==> config.mk <==
export PLATFORM = asap7
export DESIGN_NAME = culsans_sram_arbiter
export DESIGN_NICKNAME = d
export VERILOG_FILES = /design/src/rtl/culsans_sram_arbiter.sv
export SDC_FILE = /design/constraint.sdc
export NUM_CORES = 1
export LEC_CHECK = 0
export BUFFER_PORTS_ARGS = -buffer_cell BUFx2_ASAP7_75t_R
export CAP_MARGIN = 10
export CORE_AREA = 1 1 21.6 21.8
export CORNER = TC
export DETAILED_ROUTE_END_ITERATION = 10
export DIE_AREA = 0 0 22.6 22.8
export GPL_ROUTABILITY_DRIVEN = 1
export PLACE_DENSITY = 0.47
export SYNTH_ARGS = -nofsm -noshare
export SYNTH_HDL_FRONTEND = slang
export SYNTH_SLANG_ARGS = --single-unit
export TNS_END_PERCENT = 20
==> constraint.sdc <==
# times in ps, capacitances in fF
create_clock -name clk_i -period 790 [get_ports clk_i]
set_input_delay 79 -clock clk_i [delete_from_list [all_inputs] [get_ports clk_i]]
set_output_delay 79 -clock clk_i [all_outputs]
set_load 1 [all_outputs]
==> src/rtl/culsans_sram_arbiter.sv <==
// Round-robin arbiter that shares one single-ported SRAM between NumPorts
// requesters. Grants are combinational in the request cycle. Each accepted
// access, read or write, earns exactly one response pulse SramLatency cycles
// later. A small {valid, port} shift pipeline routes that pulse back to the
// port that issued the access.
//
// Handshake: a port presents req_i with its command. The access is accepted
// in the cycle that req_i[k] & gnt_o[k] is high, and nothing is queued. A
// port that is not granted must keep requesting; there is no hold-off
// buffer. rvalid_o[k] is a single-cycle pulse, and rdata_o is meaningful
// only while it is high. A response pulse is produced for writes as well.
module culsans_sram_arbiter #(
    parameter int NumPorts    = 4,
    parameter int AddrWidth   = 32,
    parameter int DataWidth   = 64,
    parameter int SramLatency = 1
) (
    input  logic                            clk_i,
    input  logic                            rst_i,
    input  logic [NumPorts-1:0]             req_i,
    input  logic [NumPorts-1:0]             we_i,
    input  logic [NumPorts*AddrWidth-1:0]   addr_i,
    input  logic [NumPorts*DataWidth-1:0]   wdata_i,
    input  logic [NumPorts*DataWidth/8-1:0] be_i,
    output logic [NumPorts-1:0]             gnt_o,
    output logic [NumPorts-1:0]             rvalid_o,
    output logic [DataWidth-1:0]            rdata_o,
    output logic                            sram_req_o,
    output logic                            sram_we_o,
    output logic [AddrWidth-1:0]            sram_addr_o,
    output logic [DataWidth-1:0]            sram_wdata_o,
    output logic [DataWidth/8-1:0]          sram_be_o,
    input  logic [DataWidth-1:0]            sram_rdata_i
);

    localparam int BeWidth = DataWidth / 8;
    localparam int PtrW    = $clog2(NumPorts);

    typedef logic [PtrW-1:0] idx_t;

    localparam idx_t LastPort = idx_t'(NumPorts - 1);

    // Round-robin pointer: the port with the highest priority this cycle.
    idx_t rr_ptr;

    // Winner of the current arbitration round.
    idx_t gnt_idx;
    logic gnt_any;
    logic accept;

    // Scratch value for the rotating priority search.
    logic [PtrW:0] cand;

    // Response tracking: one slot per cycle of SRAM latency.
    logic pipe_valid [SramLatency];
    idx_t pipe_idx   [SramLatency];
    logic resp_valid;

    // Per-port views of the flattened command buses.
    logic [AddrWidth-1:0] addr_arr  [NumPorts];
    logic [DataWidth-1:0] wdata_arr [NumPorts];
    logic [BeWidth-1:0]   be_arr    [NumPorts];

    // Split the flattened per-port buses into indexable arrays.
    always_comb begin
        for (int k = 0; k < NumPorts; k++) begin
            addr_arr[k]  = addr_i[k*AddrWidth +: AddrWidth];
            wdata_arr[k] = wdata_i[k*DataWidth +: DataWidth];
            be_arr[k]    = be_i[k*BeWidth +: BeWidth];
        end
    end

    // Rotating priority search. The loop walks offsets from the lowest
    // priority to the highest, so the last requester it finds is the one
    // that wins.
    always_comb begin
        gnt_idx = rr_ptr;
        gnt_any = 1'b0;
        cand    = '0;
        for (int off = NumPorts - 1; off >= 0; off--) begin
            cand = {1'b0, rr_ptr} + (PtrW+1)'(off);
            if (cand >= (PtrW+1)'(NumPorts)) begin
                cand = cand - (PtrW+1)'(NumPorts);
            end
            if (req_i[cand[PtrW-1:0]]) begin
                gnt_idx = cand[PtrW-1:0];
                gnt_any = 1'b1;
            end
        end
    end

    // Reset masks every grant, so nothing can be accepted while rst_i is high.
    assign accept = gnt_any & ~rst_i;

    // Grant vector and SRAM command mux. Outputs are zero when there is no winner.
    always_comb begin
        gnt_o        = '0;
        sram_req_o   = (|req_i) & ~rst_i;
        sram_we_o    = 1'b0;
        sram_addr_o  = '0;
        sram_wdata_o = '0;
        sram_be_o    = '0;
        if (accept) begin
            gnt_o[gnt_idx] = 1'b1;
            sram_we_o      = we_i[gnt_idx];
            sram_addr_o    = addr_arr[gnt_idx];
            sram_wdata_o   = wdata_arr[gnt_idx];
            sram_be_o      = be_arr[gnt_idx];
        end
    end

    // Advance the round-robin pointer past the winner on each accepted access.
    always_ff @(posedge clk_i) begin
        if (rst_i) begin
            rr_ptr <= '0;
        end else if (accept) begin
            rr_ptr <= (gnt_idx == LastPort) ? '0 : gnt_idx + idx_t'(1);
        end
    end

    // Shift the accepted port index along the latency pipeline. Reset clears
    // all slots, so accesses that are still in flight are dropped.
    always_ff @(posedge clk_i) begin
        if (rst_i) begin
            for (int i = 0; i < SramLatency; i++) begin
                pipe_valid[i] <= 1'b0;
                pipe_idx[i]   <= '0;
            end
        end else begin
            pipe_valid[0] <= accept;
            pipe_idx[0]   <= gnt_idx;
            for (int i = 1; i < SramLatency; i++) begin
                pipe_valid[i] <= pipe_valid[i-1];
                pipe_idx[i]   <= pipe_idx[i-1];
            end
        end
    end

    // The last pipeline slot lines up with the SRAM read data.
    assign resp_valid = pipe_valid[SramLatency-1] & ~rst_i;

    // Steer the response pulse to its port and gate the shared read data.
    always_comb begin
        rvalid_o = '0;
        rdata_o  = '0;
        if (resp_valid) begin
            rvalid_o[pipe_idx[SramLatency-1]] = 1'b1;
            rdata_o                           = sram_rdata_i;
        end
    end

endmodule

==> reports/results.txt, run 1 <==
sequential area share after synthesis: 1.98%
Max-cap violations: 0
Row Count: 76
Final min period: 569 ps
Synth top area share: 30.6%
compound-gate portion of the synthesized area: 50.8%
adder-cell share of the synthesized area: 0%
worst r2r src: rr_ptr[1]$_SDFFE_PP0P_
Reg clk slew, reported paths: 12 ps
Initial Util: 17.5%
Mapped Area: 73.7 sq um
Die Ht: 22.8 microns
library cells used by synthesis: 28
largest family of logic cells by synthesized area: compound AO/OA/AOI/OAI gates
Critical Path Source Type: register
Max IR drop VDD: 0.889 mV
DIE AREA: 515 sq um
clock skew: 1.23 ps
core area: 422 sq um
required time worst endpoint: 711 ps
CP max FO: 60
crit-path max cell delay: 84 ps
Initial DRC Count: 125
Final Hold Fails: 0
WL per Instance: 2.50 microns
crit path to: sram_wdata_o[2]
# diodes: 0
post-CTS sizing: 0
Slew headroom: 27.6%
Syn Inst Count: 729
cts hold-fix bufs: 0
gr ovfl total: 0
nets: 1,824
global-route wire length before repair: 5360 microns
via count: 9,487
Syn-to-layout area delta: 64.8%
Hold Path Class: input pin to register
r2r endpoint: rr_ptr[1]$_SDFFE_PP0P_
Area contributors post-synth: AND2x2 (31%), OA21x2 (29%), AO22x1 (19%), BUFx2 (5.8%), AND2x4 (4.0%)
slowest stage cell, crit path: DFFHQNx1
CTS tree: done
Core Util, Final: 28.8%
most frequent CP cell: OA21x2
Synth Register Bits: 5
Residual DRC: 0
Syn Area/Cell: 0.101 sq um
RSZ-0062 raised after global routing: no
CTS buffer count: 3
outcome: finished, final reports clean
port bufs: 667
Top FF cell, synth: DFFHQNx1
setup TNS: 0 ps
synth cell count leaders: AND2x2 (258), OA21x2 (210), AO22x1 (109)
Critical Path AT: 490 ps
Simple-Gate Fraction of Synth Area: 37.3%
vias per cell: 6.39
leakage: 117 nW
CTS Root Cell: BUFx4
largest net degree at the start of global routing: 68
post-synthesis xor/xnor area fraction: 0%
final setup fails: 0
HPWL Detailed: 3130 microns
period utilisation layout: 72.0%
RD Place Congestion: 0.590
final instance area: 122 sq um
fraction of layout instances using a drive strength above 1: 88.5%
vias in the first global route: 9,392
r2r setup slk: 434 ps
Peak Freq: 1760 MHz
post-synth net total: 1,219
Sink Count: 5
CP Cell Sequence: NAND2x2 > AOI22x1 > OA222x2 > BUFx6f > AND2x2 > OA21x2 > OA21x2 > BUFx2
crit end category: primary output
Worst-Skew Late Latency: 45 ps
Worst Tran Pin Value: 232 ps
Power Density: 2390 mW/mm^2
Synth area leader: AND2x2
drt pass-1 iters: 4
Critical Path Source: rr_ptr[1]$_SDFFE_PP0P_
WS Path Type: register to primary output
Die Wd: 22.6 microns
GRT Total Usage: 8.17%
worst reg-to-reg path cell count: 7
IO Pins: 668
synth warn: 1
ANT nets after route: 0
post-CTS setup buffers: 0
asr flop ratio synth: 0%
max-slew violations: 0
Post-DP Area: 121 sq um
top-count cell post-synth: AND2x2
H-Tree Depth: 1
CTS max path bufs: 2
Routed WL: 3720 microns
[per-stage QoR]
step | power [mW] | std cells | hold slack (ps) | worst slack [ps]
floorplan | 0.202 | 729 | 76.4 | 410
global placement | 0.282 | 1481 | 100 | 262
global route | 0.305 | 1485 | 56.8 | 201
detailed placement | 0.281 | 1481 | 97.9 | 260
finish | 0.290 | 1485 | 55.9 | 221
CTS | 0.292 | 1485 | 55.7 | 236
[report_power, final]
group	total [mW]	leakage (nW)	switching [mW]	internal (mW)
clock	0.0112	0.426	0.00319	0.00798
sequential	0.0106	1.14	0.00172	0.00885
combinational	0.268	115	0.108	0.161
total	0.290	117	0.112	0.178
[registers in the layout (all words and copies together) (netlist names)]
signal / flops
rr_ptr: 2
pipe_idx: 2
pipe_valid: 1
[layout by cell type (no fill, tap or decap), drive strengths merged]
master and count:
NOR2 5, AO32 2, OA21 210, OR3 5, OA222 1, INV 12, AO222 1, AO21 4
AOI21 2, AOI22 2, NAND2 2, BUF 683, OAI21 1, DFFHQN 5, AND2 278, OA211 1
AO22 109, AND3 9, OR4 1
[worst max-delay path: cells and delay by family, from the launching register on]
family	cells	cell delay, ps
AND/OR/NAND/NOR	2	86
buffers and inverters	2	73
AO/OA/AOI/OAI	4	143
flip-flops	1	84
[final cells by class]
cell class,count,area [sq um]
clock buffer,4,0.379
timing repair buffer,679,49.7
multi-input combinational,633,65.0
sequential,5,1.46
fill,2107,301
tap,152,4.43
inverter,12,0.598
[how the worst min path moves through the flow]
stage / startpoint / endpoint / slack [ps] / depth (start not counted)
2_1_floorplan: rst_i / pipe_valid[0]$_SDFF_PP0_ / 76 / 1
3_3_place_gp: rr_ptr[1]$_SDFFE_PP0P_ / pipe_idx[0][1]$_SDFF_PP0_ / 100 / 2
3_5_place_dp: rr_ptr[1]$_SDFFE_PP0P_ / pipe_idx[0][1]$_SDFF_PP0_ / 98 / 2
4_1_cts: rst_i / pipe_valid[0]$_SDFF_PP0_ / 56 / 2
5_1_grt: rst_i / pipe_valid[0]$_SDFF_PP0_ / 57 / 2
6_report: rst_i / pipe_valid[0]$_SDFF_PP0_ / 56 / 2
[kinds of logic (layout without fill, tap and decap cells)]
logic type | count (synthesis) | after routing
AOI/OAI and AO/OA | 333 | 333
and+or+nand+nor | 300 | 300
buffers and inverters | 91 | 695
DFF | 5 | 5
[per-layer routing]
layer  track usage [%]  share of wire (%)  wire, microns
M6                   0                  0              0
M2                15.5                 32           1180
M3                13.8                 38           1420
M7                   0                  0              0
M4                6.34                 19            710
M5                5.17                 11            403
Power figures use the tool's default switching activity.
==> run 2: changes to the inputs <==
==> constraint.sdc (replaced) <==
# times in ps, capacitances in fF
create_clock -name clk_i -period 550 [get_ports clk_i]
set_input_delay 55 -clock clk_i [delete_from_list [all_inputs] [get_ports clk_i]]
set_output_delay 55 -clock clk_i [all_outputs]
set_load 1 [all_outputs]
==> run 2 against run 1 <==
Against the previous run:
- global-route usage is essentially flat
- core utilization is 0.27 points higher
- flip-flop and latch count unchanged
- clock power grew 100%
- critical endpoint unchanged
- non-clock buffer count rose by 4
- die area did not move
- sequential power up 42%
- design area rose by 0.92%
- routed wire length grew 0.62%
- total power is 47% higher
==> reports/results.txt, run 2 (synthesized netlist as in run 1, its figures left out) <==
multi-input logic area: 65.0 sq um (unchanged)
CTS max path bufs: 2 (unchanged)
RSZ-0062 raised after global routing: no
GRT Total Usage: 8.18% (+0.017 points)
most frequent cells in the layout: BUFx2 (667), AND2x2 (258), OA21x2 (210)
fraction of layout instances using a drive strength above 1: 88.6% (about the same)
cts hold-fix bufs: 0 (unchanged)
clock skew: 0.975 ps (-0.258 ps)
Slew headroom: 44.0% (+16 points)
Critical Path AT: 455 ps (-36 ps)
WL per Instance: 2.51 microns (+0.35%)
fill cell total of the finished layout: 2,065 (-2.0%)
Critical Path Source: rr_ptr[1]$_SDFFE_PP0P_
vias in the first global route: 9,223 (-1.8%)
Worst Tran Pin Value: 179 ps (-52.6 ps)
Syn-to-layout area delta: 66.3%
IO Pins: 668 (unchanged)
crit end category: primary output
WS Path Type: register to primary output
Die Ht: 22.8 microns (unchanged)
outcome: finished, final reports clean
# diodes: 0 (unchanged)
required time worst endpoint: 495 ps (-216 ps)
Critical Path Source Type: register
Reg clk slew, reported paths: 13 ps (about the same)
commonest non-fill, non-tap cell in the layout: BUFx2
gr ovfl total: 0 (unchanged)
core area: 422 sq um (unchanged)
period utilisation layout: 92.6%
via count: 9,471 (-0.17%)
ANT nets after route: 0 (unchanged)
CP max FO: 55 (-8.3%)
Regs by FF count: pipe_idx x2, rr_ptr x2, pipe_valid x1
worst r2r src: rr_ptr[1]$_SDFFE_PP0P_
DIE AREA: 515 sq um (unchanged)
nets: 1,828 (+0.22%)
global-route wire length before repair: 5380 microns (+0.35%)
Initial DRC Count: 120 (-4.0%)
leakage: 119 nW (+1.6%)
largest net degree at the start of global routing: 68 (unchanged)
max-slew violations: 0 (unchanged)
post-CTS setup buffers: 0 (unchanged)
Peak Freq: 1960 MHz
CTS buffer count: 3 (unchanged)
vias per cell: 6.36 (-0.44%)
post-CTS sizing: 0 (unchanged)
Max IR drop VDD: 0.823 mV (-7.4%)
Initial Util: 17.5% (unchanged)
Sink Count: 5 (unchanged)
Row Count: 76 (unchanged)
Max-cap violations: 0 (unchanged)
CTS Root Cell: BUFx4
register area: 1.46 sq um (unchanged)
Final Hold Fails: 0 (unchanged)
Residual DRC: 0 (unchanged)
setup TNS: 0 ps (unchanged)
CTS tree: done
final setup fails: 0 (unchanged)
Power Density: 3480 mW/mm^2 (+46%)
RD Place Congestion: 0.595 (+0.76%)
Worst-Skew Late Latency: 46 ps (about the same)
Core Util, Final: 29.1% (+0.27 points)
H-Tree Depth: 1 (unchanged)
port bufs: 667 (unchanged)
Routed WL: 3740 microns (+0.62%)
drt pass-1 iters: 4 (unchanged)
Die Wd: 22.6 microns (unchanged)
Final min period: 510 ps
Hold Path Class: input pin to register
hold path start: rst_i
HPWL Detailed: 3160 microns (+1.1%)
## run 2: changes by cell type in the layout (fill, tap and decap cells not counted), sizes merged
cell / before / now
BUF: 683 / 687
## run 2: worst paths after layout
| kind | endpoint | slack, ps | cells past startpoint |
|---|---|---|---|
| worst max-delay path | sram_wdata_o[2] | 40 | 8 |
| worst min-delay path | pipe_valid[0]$_SDFF_PP0_ | 30 | 2 |
| worst max register to register | rr_ptr[1]$_SDFFE_PP0P_ | 188 | 6 |
| worst min register to register | pipe_idx[0][1]$_SDFF_PP0_ | 96 | 2 |
## run 2: cell type report
type	instances	area share, %
clock buffers	4	0.416
inverters	12	0.487
multi-input cells	633	52.9
flip-flops and latches	5	1.19
well taps	152	3.61
repair buffers	683	41.3
## run 2: where the power goes
part           total (mW)  leakage [nW]  internal (mW)  switching [mW]
clock network      0.0227         0.665         0.0173         0.00544
registers          0.0151          1.14         0.0127         0.00240
logic               0.389           117          0.233           0.156
## run 2: worst max-delay path: stages (launching register included)
cell and delay (ps):
DFFHQNx1 85, INVx3 21, AO22x1 30, AO222x2 72, BUFx24 46, AND2x2 45, OA21x2 24, OA21x2 23
BUFx2 21
## run 2: per-layer routing
layer | global-route usage [%] | vias to the layer above | wire length, microns
M6 | 0 | 0 | 0
M3 | 13.6 | 907 | 1420
M1 | - | 3782 | -
M7 | 0 | - | 0
M4 | 6.19 | 344 | 707
M2 | 16.2 | 4438 | 1220
M5 | 4.97 | 0 | 385
## run 2: stage by stage
step	power [mW]	instance area (sq um)	setup slack [ps]	std cells	hold WS (ps)
finish	0.427	123	40.5	1489	29.7
global route	0.449	123	28.6	1489	30.3
CTS	0.431	123	59.3	1489	29.8
detailed placement	0.408	122	102	1485	79.5
global placement	0.409	122	105	1485	79.1
floorplan	0.290	73.7	209	729	52.4
==> run 3: changes to the inputs <==
--- a/config.mk
+++ b/config.mk
@@ -12,7 +12,9 @@
 export DETAILED_ROUTE_END_ITERATION = 10
 export DIE_AREA = 0 0 22.6 22.8
 export GPL_ROUTABILITY_DRIVEN = 1
+export MAX_ROUTING_LAYER = M5
 export PLACE_DENSITY = 0.47
+export REMOVE_ABC_BUFFERS = 1
 export SYNTH_ARGS = -nofsm -noshare
 export SYNTH_HDL_FRONTEND = slang
 export SYNTH_SLANG_ARGS = --single-unit
==> run 3 against run 2 <==
Against the previous run:
- final cell count up 0.20%
- fmax grew 2.0%
- clock skew down 0.15 ps
- non-clock buffer count is 3 higher
- flip-flop and latch count unchanged
- sequential share of layout area barely moved
- global-route usage rose by 3.0 points
- clock power fell by 29%
- first-iteration DRC count shrank 33%
- critical path depth stayed put
- critical endpoint is now sram_be_o[0]
- sequential power is essentially flat
==> reports/results.txt, run 3 (synthesized netlist as in run 1, its figures left out) <==
Residual DRC: 0 (unchanged)
Syn-to-layout area delta: 66.4% (about the same)
HPWL Detailed: 3340 microns (+5.5%)
GR Util M4: 5.48% (-0.71 points)
M3 usage: 15.5% (+1.9 points)
clock skew: 0.829 ps (-0.146 ps)
max-slew violations: 0 (unchanged)
IO Pins: 668 (unchanged)
Die Ht: 22.8 microns (unchanged)
WS Path Type: register to primary output
cts hold-fix bufs: 0 (unchanged)
WL per Instance: 2.63 microns (+4.9%)
CP Cell Sequence: INVx3 > AO22x1 > AO222x2 > BUFx3 > AND2x2 > OA21x2 > OA21x2 > BUFx2
drt pass-1 iters: 4 (unchanged)
Most Crowded Layer GR: M2
Core Util, Final: 29.1% (about the same)
Max IR drop VDD: 0.767 mV (-6.8%)
outcome: finished, final reports clean
vias per cell: 6.42 (+0.92%)
post-CTS setup buffers: 0 (unchanged)
final setup fails: 0 (unchanged)
Critical Path Source Type: register
core area: 422 sq um (unchanged)
Power Density: 3450 mW/mm^2 (-0.85%)
vias in the first global route: 9,385 (+1.8%)
Regs by FF count: pipe_idx x2, rr_ptr x2, pipe_valid x1
Worst Tran Pin Value: 188 ps (+8.88 ps)
Peak Freq: 2000 MHz (+2.0%)
CP Buf/Inv Count: 3 (unchanged)
Row Count: 76 (unchanged)
worst slack, placed: 115 ps (+12.8 ps)
Max-cap violations: 0 (unchanged)
post-CTS sizing: 0 (unchanged)
hold path start: rst_i
Post-Layout Cell Count: 1,492 (+0.20%)
Sink Count: 5 (unchanged)
Top Family by Delay on Critical Path: compound AO/OA/AOI/OAI gates
fraction of layout instances using a drive strength above 1: 88.6% (about the same)
gr ovfl total: 0 (unchanged)
port bufs: 667 (unchanged)
Critical Path AT: 445 ps (-10 ps)
CTS buffer count: 3 (unchanged)
leakage: 119 nW (about the same)
Reg clk slew, reported paths: 11 ps (about the same)
slowest stage cell, crit path: DFFHQNx1
period utilisation layout: 90.8% (-1.8 points)
r2r setup slk: 240 ps (+53 ps)
worst r2r src: rr_ptr[1]$_SDFFE_PP0P_
worst reg-to-reg path cell count: 6 (unchanged)
Worst-Skew Late Latency: 45 ps (about the same)
Die Wd: 22.6 microns (unchanged)
most frequent CP cell: OA21x2
Fin Hold WS: 31.8 ps (+2.11 ps)
# diodes: 0 (unchanged)
ANT nets after route: 0 (unchanged)
DIE AREA: 515 sq um (unchanged)
commonest non-fill, non-tap cell in the layout: BUFx2
required time worst endpoint: 495 ps (about the same)
GRT Total Usage: 11.2% (+3.0 points)
crit end category: primary output
RSZ-0062 raised after global routing: no
CP max FO: 49 (-11%)
Initial DRC Count: 81 (-33%)
Hold EP: pipe_valid[0]$_SDFF_PP0_
CTS Root Cell: BUFx4
GR Util M2: 17.0% (+0.85 points)
placed cells: 1,488 (+0.20%)
H-Tree Depth: 1 (unchanged)
final worst slack: 50.5 ps (+9.98 ps)
Final Hold Fails: 0 (unchanged)
global-route wire length before repair: 5570 microns (+3.6%)
setup TNS: 0 ps (unchanged)
via count: 9,577 (+1.1%)
Tot Pwr: 0.424 mW (-0.79%)
Routed WL: 3930 microns (+5.1%)
RD Place Congestion: 0.694 (+17%)
Hold Path Class: input pin to register
final instance area: 123 sq um (about the same)
Final min period: 500 ps (-9.98 ps)
Post-DP Area: 122 sq um (+0.17%)
most frequent cells in the layout: BUFx2 (668), AND2x2 (258), OA21x2 (210)
largest net degree at the start of global routing: 68 (unchanged)
CTS tree: done
CTS max path bufs: 2 (unchanged)
fill cell total of the finished layout: 2,108 (+2.1%)
crit-path max cell delay: 87 ps (+2 ps)
r2r endpoint: rr_ptr[1]$_SDFFE_PP0P_
Initial Util: 17.5% (unchanged)
Slew headroom: 41.3% (-2.8 points)
nets: 1,831 (+0.16%)
Hold Path Depth: 2 (unchanged)
## run 3: cell count changes in the layout (fill, tap and decap cells not counted), sizes merged
cell,previous run,this run
BUF,687,690
## run 3: cell type report
cell class,instances,area [sq um],area share (%)
Multi-Input combinational cell,633,65.0,52.9
Timing Repair Buffer,686,50.9,41.5
Tap cell,152,4.43,3.61
Sequential cell,5,1.46,1.19
Inverter,12,0.598,0.487
Clock buffer,4,0.379,0.309
## run 3: where the power goes
group	leakage [nW]	total [mW]	internal, mW	switching, mW
registers	1.14	0.0152	0.0127	0.00253
logic	117	0.392	0.234	0.158
clock network	0.426	0.0161	0.0115	0.00463
## run 3: worst max-delay path by stage
stage / start / endpoint / depth (start not counted) / slack (ps)
CTS: rr_ptr[1]$_SDFFE_PP0P_ / sram_be_o[0] / 8 / 67
floorplan: req_i[3] / gnt_o[2] / 4 / 63
finish: rr_ptr[1]$_SDFFE_PP0P_ / sram_be_o[0] / 8 / 50
global placement: req_i[0] / sram_be_o[0] / 9 / 116
global route: rr_ptr[1]$_SDFFE_PP0P_ / sram_be_o[0] / 8 / 46
detailed placement: req_i[0] / sram_be_o[0] / 9 / 115
## run 3: worst register-to-register path, delay by kind of cell, from the launching register on
kind                   cells  stage delay, ps
DFF                        1              87
buffers and inverters      2              64
AOI/OAI and AO/OA          2              79
and+or+nand+nor            2              76
## run 3: per-layer routing
layer  wire (microns)  share of wire (%)
M2               1340                 34
M3               1590                 40
M4                638                 16
M5                365                9.3
M6                  0                  0
M7                  0                  0
